File: src/rtl/ex_mem_stage_if.sv
// ex_mem_stage_if: EX->MEM pipeline bus carrying ALU results, controls and stage outputs.
//   master: EX side / driver (drives stall, flush, in_*; observes out_*, branch_taken, nzcv)
//   slave : the ex_mem_stage register (consumes in_*, produces out_*, branch_taken, nzcv)
interface ex_mem_stage_if #(
  parameter int DATA_WIDTH     = 64,
  parameter int REG_ADDR_WIDTH = 5
);
  logic                      stall;
  logic                      flush;
  logic                      in_valid;
  logic [DATA_WIDTH-1:0]     in_result;
  logic                      in_negative;
  logic                      in_zero;
  logic                      in_overflow;
  logic                      in_carry_out;
  logic                      in_set_flags;
  logic                      in_is_bcond;
  logic                      in_is_cbz;
  logic [3:0]                in_cond;
  logic [REG_ADDR_WIDTH-1:0] in_rd;
  logic                      in_reg_write;
  logic                      in_mem_read;
  logic                      in_mem_write;
  logic [DATA_WIDTH-1:0]     in_store_data;
  logic                      out_valid;
  logic [DATA_WIDTH-1:0]     out_result;
  logic [DATA_WIDTH-1:0]     out_store_data;
  logic [REG_ADDR_WIDTH-1:0] out_rd;
  logic                      out_reg_write;
  logic                      out_mem_read;
  logic                      out_mem_write;
  logic                      branch_taken;
  logic [3:0]                nzcv;
  modport master (
    output stall, flush, in_valid, in_result, in_negative, in_zero, in_overflow, in_carry_out,
           in_set_flags, in_is_bcond, in_is_cbz, in_cond, in_rd, in_reg_write, in_mem_read,
           in_mem_write, in_store_data,
    input  out_valid, out_result, out_store_data, out_rd, out_reg_write, out_mem_read,
           out_mem_write, branch_taken, nzcv
  );
  modport slave (
    input  stall, flush, in_valid, in_result, in_negative, in_zero, in_overflow, in_carry_out,
           in_set_flags, in_is_bcond, in_is_cbz, in_cond, in_rd, in_reg_write, in_mem_read,
           in_mem_write, in_store_data,
    output out_valid, out_result, out_store_data, out_rd, out_reg_write, out_mem_read,
           out_mem_write, branch_taken, nzcv
  );
endinterface

File: src/rtl/ex_mem_stage.sv
// ex_mem_stage: EX/MEM pipeline register owning NZCV and the registered branch decision.
//   clk   : rising-edge clock
//   reset : asynchronous active-low reset
//   bus   : ex_mem_stage_if.slave (stall/flush, in_* from EX, out_*/branch_taken/nzcv to MEM)
//   STAGE_PERF_EN (macro): adds saturating perf_instr_cnt / perf_stall_cnt outputs
module ex_mem_stage #(
  parameter int DATA_WIDTH     = 64,
  parameter int REG_ADDR_WIDTH = 5,
  parameter int CNT_WIDTH      = 32
) (
  input  logic                 clk,
  input  logic                 reset,
`ifdef STAGE_PERF_EN
  output logic [CNT_WIDTH-1:0] perf_instr_cnt,
  output logic [CNT_WIDTH-1:0] perf_stall_cnt,
`endif
  ex_mem_stage_if.slave        bus
);
  logic                      valid_q, valid_d;
  logic [DATA_WIDTH-1:0]     result_q, result_d, store_q, store_d;
  logic [REG_ADDR_WIDTH-1:0] rd_q, rd_d;
  logic                      rw_q, rw_d, mr_q, mr_d, mw_q, mw_d;
  logic                      bt_q, bt_d;
  logic [3:0]                nzcv_q, nzcv_d;
  logic                      accept, hold, take_valid;
  logic                      n, z, c, v, ge, cond_ok;
  logic [7:0]                cond_base;
  assign accept     = !bus.flush && !bus.stall;
  assign hold       = bus.stall && !bus.flush;
  assign take_valid = accept && bus.in_valid;
  assign {n, z, c, v} = nzcv_q;
  assign ge = n == v;
  // Even codes test the flag expression, odd codes its inverse; 111x is always taken.
  assign cond_base = {1'b1, !z && ge, ge, c && !z, v, n, c, z};
  assign cond_ok   = (&bus.in_cond[3:1]) || (cond_base[bus.in_cond[3:1]] ^ bus.in_cond[0]);
  always_comb begin
    valid_d  = bus.flush ? 1'b0 : bus.stall ? valid_q : bus.in_valid;
    result_d = bus.flush ? '0 : bus.stall ? result_q : bus.in_result;
    store_d  = bus.flush ? '0 : bus.stall ? store_q : bus.in_store_data;
    rd_d     = bus.flush ? '0 : bus.stall ? rd_q : bus.in_rd;
    rw_d     = bus.flush ? 1'b0 : bus.stall ? rw_q : bus.in_valid && bus.in_reg_write;
    mr_d     = bus.flush ? 1'b0 : bus.stall ? mr_q : bus.in_valid && bus.in_mem_read;
    mw_d     = bus.flush ? 1'b0 : bus.stall ? mw_q : bus.in_valid && bus.in_mem_write;
    // Branch uses the flags registered before this edge, so a flag-setting B.cond sees old NZCV.
    bt_d     = bus.flush ? 1'b0 : bus.stall ? bt_q :
               bus.in_valid && (bus.in_is_cbz ? bus.in_zero : bus.in_is_bcond && cond_ok);
    nzcv_d   = (take_valid && bus.in_set_flags) ?
               {bus.in_negative, bus.in_zero, bus.in_carry_out, bus.in_overflow} : nzcv_q;
  end
  always_ff @(posedge clk or negedge reset) begin
    if (!reset) begin
      valid_q  <= 1'b0;
      result_q <= '0;
      store_q  <= '0;
      rd_q     <= '0;
      rw_q     <= 1'b0;
      mr_q     <= 1'b0;
      mw_q     <= 1'b0;
      bt_q     <= 1'b0;
      nzcv_q   <= '0;
    end else begin
      valid_q  <= valid_d;
      result_q <= result_d;
      store_q  <= store_d;
      rd_q     <= rd_d;
      rw_q     <= rw_d;
      mr_q     <= mr_d;
      mw_q     <= mw_d;
      bt_q     <= bt_d;
      nzcv_q   <= nzcv_d;
    end
  end
  assign bus.out_valid      = valid_q;
  assign bus.out_result     = result_q;
  assign bus.out_store_data = store_q;
  assign bus.out_rd         = rd_q;
  assign bus.out_reg_write  = rw_q;
  assign bus.out_mem_read   = mr_q;
  assign bus.out_mem_write  = mw_q;
  assign bus.branch_taken   = bt_q;
  assign bus.nzcv           = nzcv_q;
`ifdef STAGE_PERF_EN
  logic [CNT_WIDTH-1:0] instr_cnt_q, instr_cnt_d, stall_cnt_q, stall_cnt_d;
  always_comb begin
    instr_cnt_d = (take_valid && !(&instr_cnt_q)) ? instr_cnt_q + 1'b1 : instr_cnt_q;
    stall_cnt_d = (hold && !(&stall_cnt_q)) ? stall_cnt_q + 1'b1 : stall_cnt_q;
  end
  always_ff @(posedge clk or negedge reset) begin
    if (!reset) begin
      instr_cnt_q <= '0;
      stall_cnt_q <= '0;
    end else begin
      instr_cnt_q <= instr_cnt_d;
      stall_cnt_q <= stall_cnt_d;
    end
  end
  assign perf_instr_cnt = instr_cnt_q;
  assign perf_stall_cnt = stall_cnt_q;
`endif
endmodule

File: src/flat_wrapper.sv
// flat-port wrapper written by rule: the top's interface ports become plain ports
module ex_mem_stage_flat 
#(
  parameter int DATA_WIDTH     = 64,
  parameter int REG_ADDR_WIDTH = 5,
  parameter int CNT_WIDTH      = 32
)
  (clk, reset, bus_stall, bus_flush, bus_in_valid, bus_in_result, bus_in_negative, bus_in_zero, bus_in_overflow, bus_in_carry_out, bus_in_set_flags, bus_in_is_bcond, bus_in_is_cbz, bus_in_cond, bus_in_rd, bus_in_reg_write, bus_in_mem_read, bus_in_mem_write, bus_in_store_data, bus_out_valid, bus_out_result, bus_out_store_data, bus_out_rd, bus_out_reg_write, bus_out_mem_read, bus_out_mem_write, bus_branch_taken, bus_nzcv);
  ex_mem_stage_if #(.DATA_WIDTH(DATA_WIDTH), .REG_ADDR_WIDTH(REG_ADDR_WIDTH)) bus_i ();
  input  logic clk;
  input  logic reset;
  input wire logic [$bits(bus_i.stall)-1:0] bus_stall;
  input wire logic [$bits(bus_i.flush)-1:0] bus_flush;
  input wire logic [$bits(bus_i.in_valid)-1:0] bus_in_valid;
  input wire logic [$bits(bus_i.in_result)-1:0] bus_in_result;
  input wire logic [$bits(bus_i.in_negative)-1:0] bus_in_negative;
  input wire logic [$bits(bus_i.in_zero)-1:0] bus_in_zero;
  input wire logic [$bits(bus_i.in_overflow)-1:0] bus_in_overflow;
  input wire logic [$bits(bus_i.in_carry_out)-1:0] bus_in_carry_out;
  input wire logic [$bits(bus_i.in_set_flags)-1:0] bus_in_set_flags;
  input wire logic [$bits(bus_i.in_is_bcond)-1:0] bus_in_is_bcond;
  input wire logic [$bits(bus_i.in_is_cbz)-1:0] bus_in_is_cbz;
  input wire logic [$bits(bus_i.in_cond)-1:0] bus_in_cond;
  input wire logic [$bits(bus_i.in_rd)-1:0] bus_in_rd;
  input wire logic [$bits(bus_i.in_reg_write)-1:0] bus_in_reg_write;
  input wire logic [$bits(bus_i.in_mem_read)-1:0] bus_in_mem_read;
  input wire logic [$bits(bus_i.in_mem_write)-1:0] bus_in_mem_write;
  input wire logic [$bits(bus_i.in_store_data)-1:0] bus_in_store_data;
  output wire logic [$bits(bus_i.out_valid)-1:0] bus_out_valid;
  output wire logic [$bits(bus_i.out_result)-1:0] bus_out_result;
  output wire logic [$bits(bus_i.out_store_data)-1:0] bus_out_store_data;
  output wire logic [$bits(bus_i.out_rd)-1:0] bus_out_rd;
  output wire logic [$bits(bus_i.out_reg_write)-1:0] bus_out_reg_write;
  output wire logic [$bits(bus_i.out_mem_read)-1:0] bus_out_mem_read;
  output wire logic [$bits(bus_i.out_mem_write)-1:0] bus_out_mem_write;
  output wire logic [$bits(bus_i.branch_taken)-1:0] bus_branch_taken;
  output wire logic [$bits(bus_i.nzcv)-1:0] bus_nzcv;
  assign bus_i.stall = bus_stall;
  assign bus_i.flush = bus_flush;
  assign bus_i.in_valid = bus_in_valid;
  assign bus_i.in_result = bus_in_result;
  assign bus_i.in_negative = bus_in_negative;
  assign bus_i.in_zero = bus_in_zero;
  assign bus_i.in_overflow = bus_in_overflow;
  assign bus_i.in_carry_out = bus_in_carry_out;
  assign bus_i.in_set_flags = bus_in_set_flags;
  assign bus_i.in_is_bcond = bus_in_is_bcond;
  assign bus_i.in_is_cbz = bus_in_is_cbz;
  assign bus_i.in_cond = bus_in_cond;
  assign bus_i.in_rd = bus_in_rd;
  assign bus_i.in_reg_write = bus_in_reg_write;
  assign bus_i.in_mem_read = bus_in_mem_read;
  assign bus_i.in_mem_write = bus_in_mem_write;
  assign bus_i.in_store_data = bus_in_store_data;
  assign bus_out_valid = bus_i.out_valid;
  assign bus_out_result = bus_i.out_result;
  assign bus_out_store_data = bus_i.out_store_data;
  assign bus_out_rd = bus_i.out_rd;
  assign bus_out_reg_write = bus_i.out_reg_write;
  assign bus_out_mem_read = bus_i.out_mem_read;
  assign bus_out_mem_write = bus_i.out_mem_write;
  assign bus_branch_taken = bus_i.branch_taken;
  assign bus_nzcv = bus_i.nzcv;
  ex_mem_stage #(.DATA_WIDTH(DATA_WIDTH), .REG_ADDR_WIDTH(REG_ADDR_WIDTH), .CNT_WIDTH(CNT_WIDTH)) u_core (.clk(clk), .reset(reset), .bus(bus_i));
endmodule
File: config.mk
export PLATFORM = ihp-sg13g2
export DESIGN_NAME = ex_mem_stage_flat
export DESIGN_NICKNAME = d
export VERILOG_FILES = /design/src/rtl/ex_mem_stage_if.sv /design/src/rtl/ex_mem_stage.sv /design/src/flat_wrapper.sv
export SDC_FILE = /design/constraint.sdc
export NUM_CORES = 1
export LEC_CHECK = 0
export ABC_AREA = 1
export BUFFER_PORTS_ARGS = -buffer_cell sg13g2_buf_2
export CAP_MARGIN = 20
export CORE_AREA = 22 22 216 142
export CTS_CLUSTER_SIZE = 5
export DETAILED_ROUTE_END_ITERATION = 8
export DIE_AREA = 0 0 238 164
export HOLD_SLACK_MARGIN = 0.15
export PLACE_DENSITY = 0.81
export SLEW_MARGIN = 30
export SYNTH_ARGS = -nofsm -noshare
export SYNTH_HDL_FRONTEND = slang
export SYNTH_SLANG_ARGS = --single-unit
File: constraint.sdc
create_clock -name clk -period 0.8 [get_ports clk]
set_input_delay 0.08 -clock clk [delete_from_list [all_inputs] [get_ports clk]]
set_output_delay 0.08 -clock clk [all_outputs]
set_load 0.05 [all_outputs]
; ---- Word level (Yosys, flattened, before mapping)
; Index checks and enable logic that the tools add are counted.
[classes]
div_mod_pow = 0
n_shift = 0
n_reduce_logical = 15
n_eq_ne = 2
mux = 19
mul = 0
bitwise = 1
order_cmp = 1
add_sub_neg = 0
[op_table]
columns = op, n
row1 = two-way mux 64 bit, 4
row2 = two-way mux 1 bit, 12
row3 = logical AND 1 bit, 10
row4 = two-way mux 5 bit, 2
row5 = "less-than comparator 3 x 4 -> 1 bit, second input constant", 1
row6 = binary-select mux 1 bit (select 3 bit), 1
row7 = zero test 1 bit, 3
row8 = AND reduction 3 bit, 1
row9 = "inequality test 2 x 1 -> 1 bit, second input constant", 1
row10 = equality test 1 bit, 1
row11 = logical OR 1 bit, 1
row12 = bitwise XOR 1 bit, 1
[totals]
ram_bits = 0
elab_cells = 47
rom_bits = 0
reg_bits = 142
out_inout_bits = 142
latchBits = 0
memories = 0
input_bits = 152

; ---- Longest topological paths before layout
; Gate-level depths: netlist of run 1.
[logic_depth]
depth_word = 11
mapped_depth = 13
depth_no_buf = 12

; ---- Worst setup path before layout of run 1
; OpenSTA, ideal clock, no wires.
[synth_timing]
path_kind = flip-flop to flip-flop
startpoint = register u_core.nzcv_q[3] (netlist: u_core.bus.nzcv[3])
endpoint = register u_core.bt_q (netlist: u_core.bus.branch_taken)
period_less_slack_ns = 0.998
n_path_buf = 0
setup_slack_ns = -0.198
stages_incl_launch_ff = 11
setup_time_ns = 0.119
t_arrival_ns = 0.879
t_required_ns = 0.681
cell_sequence = dfrbpq_1 -> xor2_1 -> nand2_1 -> nand2_2 -> nand2_1 -> nand2_1 -> nand3_1 -> nand2_1 -> nand2_2 -> nand2_2 -> nand2_2
[synth_between]
elab_chain_len = 11
[synth_lines]
columns = element, line_no
row1 = from (decl), ex_mem_stage.sv:24  ; logic [3:0] nzcv_q, nzcv_d;
row2 = from (signal assigned), ex_mem_stage.sv:70  ; nzcv_q <= nzcv_d;
row3 = equality test 1 bit, ex_mem_stage.sv:32  ; assign ge = n == v;
row4 = logical AND 1 bit, ex_mem_stage.sv:34  ; assign cond_base = {1'b1, !z && ge, ge, c && !z, v, n, c, z};
row5 = binary-select mux 1 bit (select 3 bit) (*), ex_mem_stage.sv:35  ; assign cond_ok = (&bus.in_cond[3:1]) || (cond_base[bus.in_cond[3:1]] ^ bus.in_cond[0]);
row6 = two-way mux 1 bit (implied by the code) (*), ex_mem_stage.sv:35
row7 = bitwise XOR 1 bit (*), ex_mem_stage.sv:35
row8 = logical OR 1 bit (*), ex_mem_stage.sv:35
row9 = logical AND 1 bit (*), ex_mem_stage.sv:46  ; bus.in_valid && (bus.in_is_cbz ? bus.in_zero : bus.in_is_bcond && cond_ok);
row10 = two-way mux 1 bit (*), ex_mem_stage.sv:46
row11 = logical AND 1 bit (*), ex_mem_stage.sv:46
row12 = two-way mux 1 bit (*) (2 in series), ex_mem_stage.sv:45  ; bt_d = bus.flush ? 1'b0 : bus.stall ? bt_q :
row13 = to (signal assigned), ex_mem_stage.sv:69  ; bt_q <= bt_d;
row14 = to (decl), ex_mem_stage.sv:23  ; logic bt_q, bt_d;
; Every way passes the cells marked *; elsewhere a longest branch is shown, timed or not. The select of a mux whose other input is x is not followed.
; A chain may end at the register's enable or synchronous reset.

; ---- Worst setup path after layout of run 1
[layout_timing]
startpoint = register u_core.nzcv_q[1] (netlist: u_core.bus.nzcv[1])
endpoint = register u_core.bt_q (netlist: u_core.bus.branch_taken)
[layout_between]
elab_chain_len = 10
[layout_lines]
columns = element, line_no
row1 = logical AND 1 bit, ex_mem_stage.sv:34
row2 = binary-select mux 1 bit (select 3 bit) (*), ex_mem_stage.sv:35
row3 = two-way mux 1 bit (implied by the code) (*), ex_mem_stage.sv:35
row4 = bitwise XOR 1 bit (*), ex_mem_stage.sv:35
row5 = logical OR 1 bit (*), ex_mem_stage.sv:35
row6 = logical AND 1 bit (*), ex_mem_stage.sv:46
row7 = two-way mux 1 bit (*), ex_mem_stage.sv:46
row8 = logical AND 1 bit (*), ex_mem_stage.sv:46
row9 = two-way mux 1 bit (*) (2 in series), ex_mem_stage.sv:45
; Marked as above.

==> results of run 1 <==
-- per-stage QoR --
step	setup TNS [ns]	hold slack (ns)	utilization [%]	power, mW	cell area [um2]
floorplan	-0.09166	0.1770	-	11.41	10660
finish	-0.5076	0.1431	91.36	23.06	20760
CTS	-0.2913	0.1039	85.65	21.87	19460
global route	-1.383	0.1370	91.36	23.47	20760
global placement	-0.5211	0.2527	63.18	12.47	14360
detailed placement	-4.709	0.2547	63.21	12.51	14360
-- sequential cells by signal, indices dropped and copies added, names as in the netlist --
signal / flops
u_core.bus.out_valid: 1
u_core.bus.out_mem_read: 1
u_core.bus.out_result: 64
u_core.bus.out_reg_write: 1
u_core.bus.out_mem_write: 1
u_core.bus.out_store_data: 64
u_core.bus.branch_taken: 1
u_core.bus.nzcv: 4
u_core.bus.out_rd: 5
-- power by group through the flow --
stage	combinational, mW	sequential (mW)	clock [mW]
after floorplan	0.403	11.0	0
after global placement	2.14	10.3	0
after detailed placement	2.17	10.3	0
after CTS	2.97	10.3	8.59
after global routing	3.69	10.5	9.25
final	3.58	10.5	8.96
-- final cells by class --
cell class                 count  area, um2
clock buffer                  50       1511
clock inverter                14      76.20
fill                         422       1963
inverter                     142      792.9
multi-input combinational    307       2616
sequential                   142       7129
timing repair buffer         546       8635
-- final timing paths --
path / endpoint / depth (start not counted)
max: u_core.bus.branch_taken$_DFFE_PN0P_ / 10
min: u_core.bus.branch_taken$_DFFE_PN0P_ / 7
max reg2reg: u_core.bus.branch_taken$_DFFE_PN0P_ / 10
min reg2reg: u_core.bus.out_result[44]$_DFFE_PN0P_ / 2
max in group asynchronous: u_core.bus.out_store_data[11]$_DFFE_PN0P_ / 5
min in group asynchronous: u_core.bus.out_result[42]$_DFFE_PN0P_ / 2
-- placed cells by master, fill, tap and decap left out, types with 14 or more instances in the layout --
cell,instances
buf_1,32
buf_16,19
buf_2,171
buf_4,22
buf_8,198
dfrbpq_1,47
dfrbpq_2,95
dlygate4sd3_1,152
inv_1,153
nand2_1,139
nand2_2,14
o21ai_1,136
-- worst min-delay path: cells and delay by family --
family                 cells  cell delay (ns)
buffers and inverters      1             0.06
AND/OR/NAND/NOR            6             0.33
-- cell families after synthesis --
logic type / synth area share [%]
buffers and inverters: 10.44
and+or+nand+nor: 11.60
DFF: 65.30
AOI/OAI and AO/OA: 11.70
muxes: 0.6813
xor gates and xnor gates: 0.2725
-- timing repair --
action,CTS,global route
hold endpoints to repair,148,6
setup buffers,0,5
setup endpoints to repair,103,159
gates resized for setup,139,248
pin swaps,2,6
hold buffers,163,4
-- routing by layer --
layer   share of wire [%]  up-vias  global-route usage (%)
Metal1                  -     3155                       -
Metal2                 49     3885                   39.95
Metal5               0.18        -                 0.03493
Metal3                 40      742                   22.11
Metal4                 11       20                   1.399
==> results.md, run 1 <==
* Critical Path AT at 1.26 ns
* Vias per cell at ~6.5
* Routed wl Metal3 at between 20 and 25 mm
* Part of the power in the clock network at about two fifths
* Wl on Metal2 at around 25 mm
* Crit-path max cell delay at ~0.20 ns
* Core Region at between 20000 and 25000 um2
* Routed Wire Length at 52.08 mm
* Syn Inst Count at 622
* Largest area contributor in the synthesized netlist: dfrbpq_1
* Clk slew on worst S/H paths at roughly 0.020 ns
* First drt pass iteration count at 5
* Post-synth top cells: 146 x nand2_1, 142 x dfrbpq_1, 140 x inv_1
* Dpl ws at -0.2182 ns
* H-Tree Depth at 5
* Vias in the first global route at 7350
* Crit path from: u_core.bus.nzcv[1]$_DFFE_PN0P_
* Worst Path Required at 1.05 ns
* Max-fanout violation count at 1
* Sequential area share after synthesis at between 60 and 70%
* # setup viols final at 9
* Most used cell, CP: nand2_2
* Remaining Overflow, GRT at 0
* Max_cap viols at 0
* Io pins at slightly below 300
* R2r setup slk at -0.21 ns
* Final Hold Vio Count at 0
* Setup crit end kind: flip-flop
* Yosys top cell area share at 65.30%
* CP startpoint kind: flip-flop
* Starting Density at a little under half
* HP Start: bus_in_cond[0]
* Global-route wire length before repair at ~65 mm
* Sw frac at about 22%
* Count leader, synth: nand2_1
* Crit path cell chain: nor3_1 -> nor2_2 -> nand2_2 -> nand2_2 -> nand2_1 -> nand3_1 -> nand2_1 -> nand2_2 -> nand2_2 -> nand2_2
* Slowest CP cell: dfrbpq_2
* Hold Path Class: in -> reg
* CP Max Fanout at 3
* R2r startpoint: u_core.bus.nzcv[1]$_DFFE_PN0P_
* Max Clock Skew at 0.006647 ns
* Worst skew pair latency at around 0.37 ns
* Flops & latches, synth at ~140
* GR Util All Layers at 15.23%
* Distinct cells, synth at 19
* Worst VDD drop at about 34 mV
* Buf+Inv Stages, Crit Path at 0
* Post-Syn Nets at around 770
* DRC at 0
* Largest net degree at the start of global routing at 17
* Layout area overhead at 94.89%
* Detailed Route Iter0 Violations at between 900 and 1000
* Tmin final at around 1.0 ns
* Initial antenna violation count at 0
* Delay-heaviest family, CP: simple AND/OR/NAND/NOR gates
* Syn Area/Cell at around 17 um2
* Status: finished, violations left
* RSZ-0062 raised after global routing: yes
* TritonCTS Buffers at ~50
* Psw at 5.025 mW
* Final Instance Count excl. Fillers at approximately 1200
* Sequential Power Share at between 40% and 50%
* Die area at 39030 um2
* Pint at ~18 mW
* Post-detailed-route wirelength per cell at approximately 43 um
* Yosys Warn Count at 1
* Setup ws final at -0.2052 ns
* TAP cells at 0
* Pwr per Cell Area at around 1100 nW/um2
* Final period utilization at 125.7%
* Post-detail-place hpwl at roughly 24 mm
* Final slew viol count at 0
* Row cnt at 31
* Most used DFF post-synth: dfrbpq_1
* Routability cong. at around 0.64
* Max Freq at just under 1000 MHz
* Die X at roughly 240 um
* CTS Buffer Depth at 3
* CTS tree: built
* Rel. slew slack at between 90 and 100%
* Die Ht at about 160 um
* Via count at ~7800
* Routed wire length on Metal4 at 5.933 mm
* Ant. Diodes at 0
* Placed Cells at between 900 and 1000
* Final #Nets at between 1000 and 1500
* Worst slew pin tran at ~0.22 ns
* Share of layout cells above drive strength 1 at a little over two fifths
* Routed Antenna Nets at 0
* Root buffer cell: buf_8
* Violated checks: fanout limit, setup timing
* Synthesized area at 10650 um2
* Leakage at 465.6 nW
* Comb power frac at between 10% and 20%
* Clk sinks at ~140
* Synth area leaders: dfrbpq_1 65%, o21ai_1 12%, nand2_1 9.9%
* Port Buf Inserts at about 290
* Worst Setup Path Type: reg -> reg
No activity file was read; power rests on OpenSTA's default activity.
==> run 2, diff against run 1 <==
==> constraint.sdc (replaced) <==
create_clock -name clk -period 0.93 [get_ports clk]
set_input_delay 0.093 -clock clk [delete_from_list [all_inputs] [get_ports clk]]
set_output_delay 0.093 -clock clk [all_outputs]
set_load 0.05 [all_outputs]
==> run 2 against run 1 <==
  * Worst setup slack improved by 0.17 ns
  * Fmax rose by 4.4%
  * Clock skew fell by 0.0011 ns
  * The flow still finishes with violations (fanout limit, setup timing)
  * Flip-flop and latch count did not move
  * Combinational power fell by 34%
  * Largest power group unchanged
==> results.md, run 2 (same netlist as run 1, synthesis figures left out) <==
* Pint at between 10 and 15 mW
* Worst skew pair latency at around 0.37 ns
* Hold Path Class: in -> reg
* Final #Nets at roughly 1300
* RSZ-0062 raised after global routing: yes
* Die X at approximately 240 um
* Min Hold Slack at 0.1736 ns
* Pwr per Cell Area at 1025 nW/um2
* Io pins at a little under 300
* Detailed Route Iter0 Violations at 593
* Max Freq at a little over 1000 MHz
* Number of fill cells at ~760
* H-Tree Depth at 5
* # setup viols final at 1
* CP Max Fanout at 4
* Worst VDD drop at 14.53 mV
* Post-detailed-route wirelength per cell at around 34 um
* Setup crit end kind: flip-flop
* Layout area overhead at 71.96%
* Comb power frac at roughly an eighth
* Starting Density at 46.88%
* Root buffer cell: buf_8
* Clk slew on worst S/H paths at 0.03 ns
* Routed wire length on Metal4 at between 2 and 3 mm
* Worst Setup Path Type: reg -> reg
* Max-fanout violation count at 1
* Most common cell after layout, fill and taps aside: buf_2
* Max_cap viols at 0
* Sw frac at about a fifth
* Share of layout cells above drive strength 1 at 32.53%
* CP startpoint kind: flip-flop
* Leakage at 494.3 nW
* Vias per cell at around 5.8
* Final slew viol count at 0
* Status: finished, violations left
* Final Hold Vio Count at 0
* Psw at a little under 4 mW
* TAP cells at 0
* Routed wl Metal3 at 17.57 mm
* Via count at between 7000 and 8000
* Largest net degree at the start of global routing at 17
* Final Util at between 80% and 90%
* Initial antenna violation count at 0
* Max Clock Skew at roughly 0.0056 ns
* CTS tree: built
* Clk sinks at approximately 140
* CTS Buffer Depth at 3
* Final period utilization at 103.5%
* Ant. Diodes at 0
* Sequential Power Share at a little under half
* R2r startpoint: u_core.bus.nzcv[3]$_DFFE_PN0P_
* Multi-input logic area at about 2600 um2
* FF/Latch Area at just under 7000 um2
* Violated checks: fanout limit, setup timing
* DP Area at around 14000 um2
* Rel. slew slack at between 90% and 100%
* Vias in the first global route at around 7100
* TritonCTS Buffers at 49
* Part of the power in the clock network at between 40% and 50%
* R2r setup slk at -0.03 ns
* Dpl ws at -0.002483 ns
* Routability cong. at 0.6404
* Remaining Overflow, GRT at 0
* Worst Path Required at 1.18 ns
* Port Buf Inserts at slightly below 300
* Routed Wire Length at 41.51 mm
* Die area at a little under 40000 um2
* Core Region at approximately 23000 um2
* Global-route wire length before repair at between 50 and 60 mm
* Wl on Metal2 at around 21 mm
* Post-detail-place hpwl at roughly 24 mm
* Setup ws final at -0.03290 ns
* DRC at 0
* Worst slew pin tran at approximately 0.22 ns
* Crit path from: u_core.bus.nzcv[3]$_DFFE_PN0P_
* First drt pass iteration count at 4
* Pwr Total at approximately 19 mW
* Die Ht at between 150 and 200 um
* Design area at roughly 18000 um2
* Critical Path AT at roughly 1.2 ns
* HP Start: bus_flush
* Commonest cells after routing, fill and taps aside: 309 x buf_2, 173 x dlygate4sd3_1, 154 x inv_1
* GR Util All Layers at between 10% and 20%
* Row cnt at 31
* Tmin final at a little under 1 ns
* Routed Antenna Nets at 0
## run 2: worst paths after layout
path	cells after the start	endpoint
setup / recovery	9	u_core.bus.branch_taken$_DFFE_PN0P_
hold / removal	6	u_core.bus.out_store_data[39]$_DFFE_PN0P_
setup reg to reg	9	u_core.bus.branch_taken$_DFFE_PN0P_
hold reg to reg	2	u_core.bus.out_result[25]$_DFFE_PN0P_
max in group asynchronous	4	u_core.bus.out_store_data[44]$_DFFE_PN0P_
min in group asynchronous	3	u_core.bus.out_result[43]$_DFFE_PN0P_
## run 2: timing repair
item / CTS / global route
endpoints found under the setup margin: 0 / 3
resized for setup: 0 / 2
endpoints found under the hold margin: 151 / 0
setup buffers: 0 / 1
hold buffers: 173 / 0
## run 2: worst max-delay path: stages (launching register included)
cell and delay (ns):
dfrbpq_2 0.21, xor2_1 0.15, nand2_1 0.09, nand2_2 0.05, nand3_1 0.11, nand3_1 0.06, nand2_1 0.06, nand2_2 0.04
nand2_2 0.04, nand2_2 0.03
## run 2: cell type report
class	instances	share of cell area (%)
clock inverter	14	0.4160
clock buffer	49	8.211
sequential	142	38.01
timing repair buffer	554	34.94
multi-input combinational	307	14.10
inverter	142	4.319
## run 2: power by group through the flow
stage                     logic, mW  clock network [mW]  registers, mW
after floorplan               0.346                   0           9.47
after global placement         1.72                   0           8.90
after detailed placement       1.74                   0           8.91
after CTS                      2.24                7.39           8.85
after global routing           2.48                7.81           8.89
final                          2.37                7.53           8.87
## run 2: metrics by stage
step	instances	setup TNS (ns)
after floorplan	622	0
after global placement	971	0
after detailed placement	971	-0.002483
after CTS	1207	0
after global routing	1208	-0.1277
final	1208	-0.03290
## run 2: routing by layer
metal	GRT usage (%)	part of all wire (%)
Metal4	0.6130	6.4
Metal5	0	0.0072
Metal3	20.61	42
Metal2	36.84	51
==> run 3, diff against run 2 <==
==> constraint.sdc (replaced) <==
create_clock -name clk -period 0.93 [get_ports clk]
set_input_delay 0.1395 -clock clk [delete_from_list [all_inputs] [get_ports clk]]
set_output_delay 0.1395 -clock clk [all_outputs]
set_load 0.05 [all_outputs]
==> run 3 against run 2 <==
  * The run ends with fanout limit unresolved
  * Clock-buffer cell count did not move
  * Critical path depth rose by 1
  * Sequential share of layout area rose by 0.091 points
  * Worst setup slack improved by 0.034 ns
  * Cell area fell by 0.24%
  * Core utilization fell by 0.19 points
  * Final cell count fell by 1.7%
  * Register-to-register slack improved by 0.03 ns
  * Die area did not move
  * Power fell by 0.30%
  * Flip-flop and latch count did not move
  * Largest power group unchanged
==> results.md, run 3 (same netlist as run 1, synthesis figures left out) <==
* Setup ws final at 0.001409 ns
* Post-detail-place hpwl at 24.70 mm
* Leakage at around 510 nW
* Wl on Metal2 at between 15 and 20 mm
* Pint at 14.88 mW
* Most common cell after layout, fill and taps aside: buf_2
* Die X at 238 um
* Hold bufs inserted after CTS at about 150
* Routability cong. at roughly 0.64
* Worst slew pin tran at about 0.23 ns
* Routed wl Metal3 at about 17 mm
* Psw at 3.836 mW
* Critical R2R Capture: u_core.bus.branch_taken$_DFFE_PN0P_
* CP Max Fanout at 4
* CP startpoint kind: flip-flop
* Pwr Total at 18.72 mW
* TritonCTS Buffers at between 40 and 50
* Largest net degree at the start of global routing at 17
* Worst skew pair latency at between 0.3 and 0.4 ns
* Via count at just under 7000
* Die area at about 40000 um2
* Post-detailed-route wirelength per cell at 33.82 um
* Clk slew on worst S/H paths at ~0.03 ns
* Final Hold Vio Count at 0
* Commonest cells after routing, fill and taps aside: 313 x buf_2, 154 x inv_1, 151 x dlygate4sd3_1
* Status: finished, violations left
* DRC at 0
* GR Util All Layers at 13.36%
* Critical Path AT at 1.18 ns
* Io pins at around 290
* Vias per cell at 5.724
* Layout area overhead at 71.55%
* Setup crit end kind: flip-flop
* Global-route wire length before repair at roughly 57 mm
* CTS tree: built
* Clk sinks at 142
* Final period utilization at approximately 100%
* Starting Density at between 40% and 50%
* First drt pass iteration count at 5
* Die Ht at around 160 um
* Final slew viol count at 0
* Routed Antenna Nets at 0
* Max-fanout violation count at 1
* Tmin final at 0.9286 ns
* Part of the power in the clock network at ~40%
* Port Buf Inserts at around 300
* H-Tree Depth at 5
* RSZ-0062 raised after global routing: yes
* Violated checks: fanout limit
* Sw frac at between 20% and 30%
* Final #Nets at between 1000 and 1500
* HP Start: bus_in_valid
* Root buffer cell: buf_8
* Vias in the first global route at ~7000
* R2R cell count at 10
* Row cnt at 31
* Share of layout cells above drive strength 1 at a little over a third
* # setup viols final at 0
* R2r startpoint: u_core.bus.nzcv[0]$_DFFE_PN0P_
* Sequential Power Share at between 40% and 50%
* TAP cells at 0
* Setup TNS at 0 ns
* Detailed Route Iter0 Violations at roughly 630
* Max Clock Skew at around 0.0084 ns
* Initial antenna violation count at 0
* Routed Wire Length at about 40 mm
* Max_cap viols at 0
* Rel. slew slack at 90.92%
* Dpl ws at -0.2023 ns
* Hold Path Class: in -> reg
* Worst VDD drop at ~21 mV
* Core Region at about 23000 um2
* Routed wire length on Metal4 at approximately 3.0 mm
* Remaining Overflow, GRT at 0
* Max Freq at 1077 MHz
* Worst Setup Path Type: reg -> reg
* Ant. Diodes at 0
* WHS Endpoint: u_core.bus.branch_taken$_DFFE_PN0P_
* Hold path depth at 5
* CTS Buffer Depth at 3
* Worst Path Required at roughly 1.2 ns
* Pwr per Cell Area at 1024 nW/um2
* Comb power frac at between 10% and 20%
* R2r setup slk at between 0.001 and 0.0015 ns
-- run 3: power groups by stage --
stage | sequential [mW] | combinational [mW] | clock, mW
6_report | 8.87 | 2.37 | 7.47
5_1_grt | 8.89 | 2.48 | 7.79
4_1_cts | 8.85 | 2.25 | 7.40
3_5_place_dp | 8.91 | 1.81 | 0
3_3_place_gp | 8.90 | 1.78 | 0
2_1_floorplan | 9.47 | 0.346 | 0
-- run 3: layout make-up --
| cell class | instances | area, um2 |
|---|---|---|
| Clock buffer | 49 | 1504 |
| Sequential cell | 142 | 6962 |
| Timing Repair Buffer | 534 | 6343 |
| Clock inverter | 14 | 76.20 |
| Fill cell | 731 | 4449 |
| Inverter | 142 | 791.1 |
| Multi-Input combinational cell | 307 | 2598 |
-- run 3: what timing repair did --
action                                  in CTS  in global routing
resized for setup                            0                 11
hold endpoints to repair                   142                  1
endpoints found under the setup margin       1                  8
setup buffers                                0                  1
pin swaps                                    1                  1
-- run 3: how the worst max path moves through the flow --
stage	from	end	slack (ns)
after detailed placement	bus_stall	u_core.bus.out_result[11]$_DFFE_PN0P_	-0.20
after floorplan	u_core.bus.nzcv[1]$_DFFE_PN0P_	u_core.bus.branch_taken$_DFFE_PN0P_	0.001
final	u_core.bus.nzcv[0]$_DFFE_PN0P_	u_core.bus.branch_taken$_DFFE_PN0P_	0.001
after global placement	bus_in_cond[1]	u_core.bus.branch_taken$_DFFE_PN0P_	-0.003
after global routing	u_core.bus.nzcv[0]$_DFFE_PN0P_	u_core.bus.branch_taken$_DFFE_PN0P_	-0.06
after CTS	u_core.bus.nzcv[3]$_DFFE_PN0P_	u_core.bus.branch_taken$_DFFE_PN0P_	-0.0003
-- run 3: layer usage --
metal | global-route usage [%] | part of all wire [%]
Metal5 | 0 | 0.17
Metal4 | 1.423 | 7.5
Metal3 | 20.47 | 43
Metal2 | 33.46 | 49
-- run 3: per-stage QoR --
stage               utilization [%]  hold WS (ns)  cells  area [um2]
CTS                           80.13       0.05226   1187       18210
global placement              62.26        0.2751    971       14150
global route                  80.42       0.05705   1188       18270
floorplan                         -        0.2365    622       10660
detailed placement            62.32        0.2789    973       14160
finish                        80.42       0.06546   1188       18270
-- run 3: critical path: stages, from the launching register on --
cell	delay, ns
dfrbpq_2	0.21
xor2_1	0.15
nand2_2	0.07
nand2_2	0.05
nand2_2	0.05
nand2_2	0.03
nand3_1	0.06
nand2_1	0.05
nand2_2	0.05
nand2_2	0.03
nand2_2	0.04
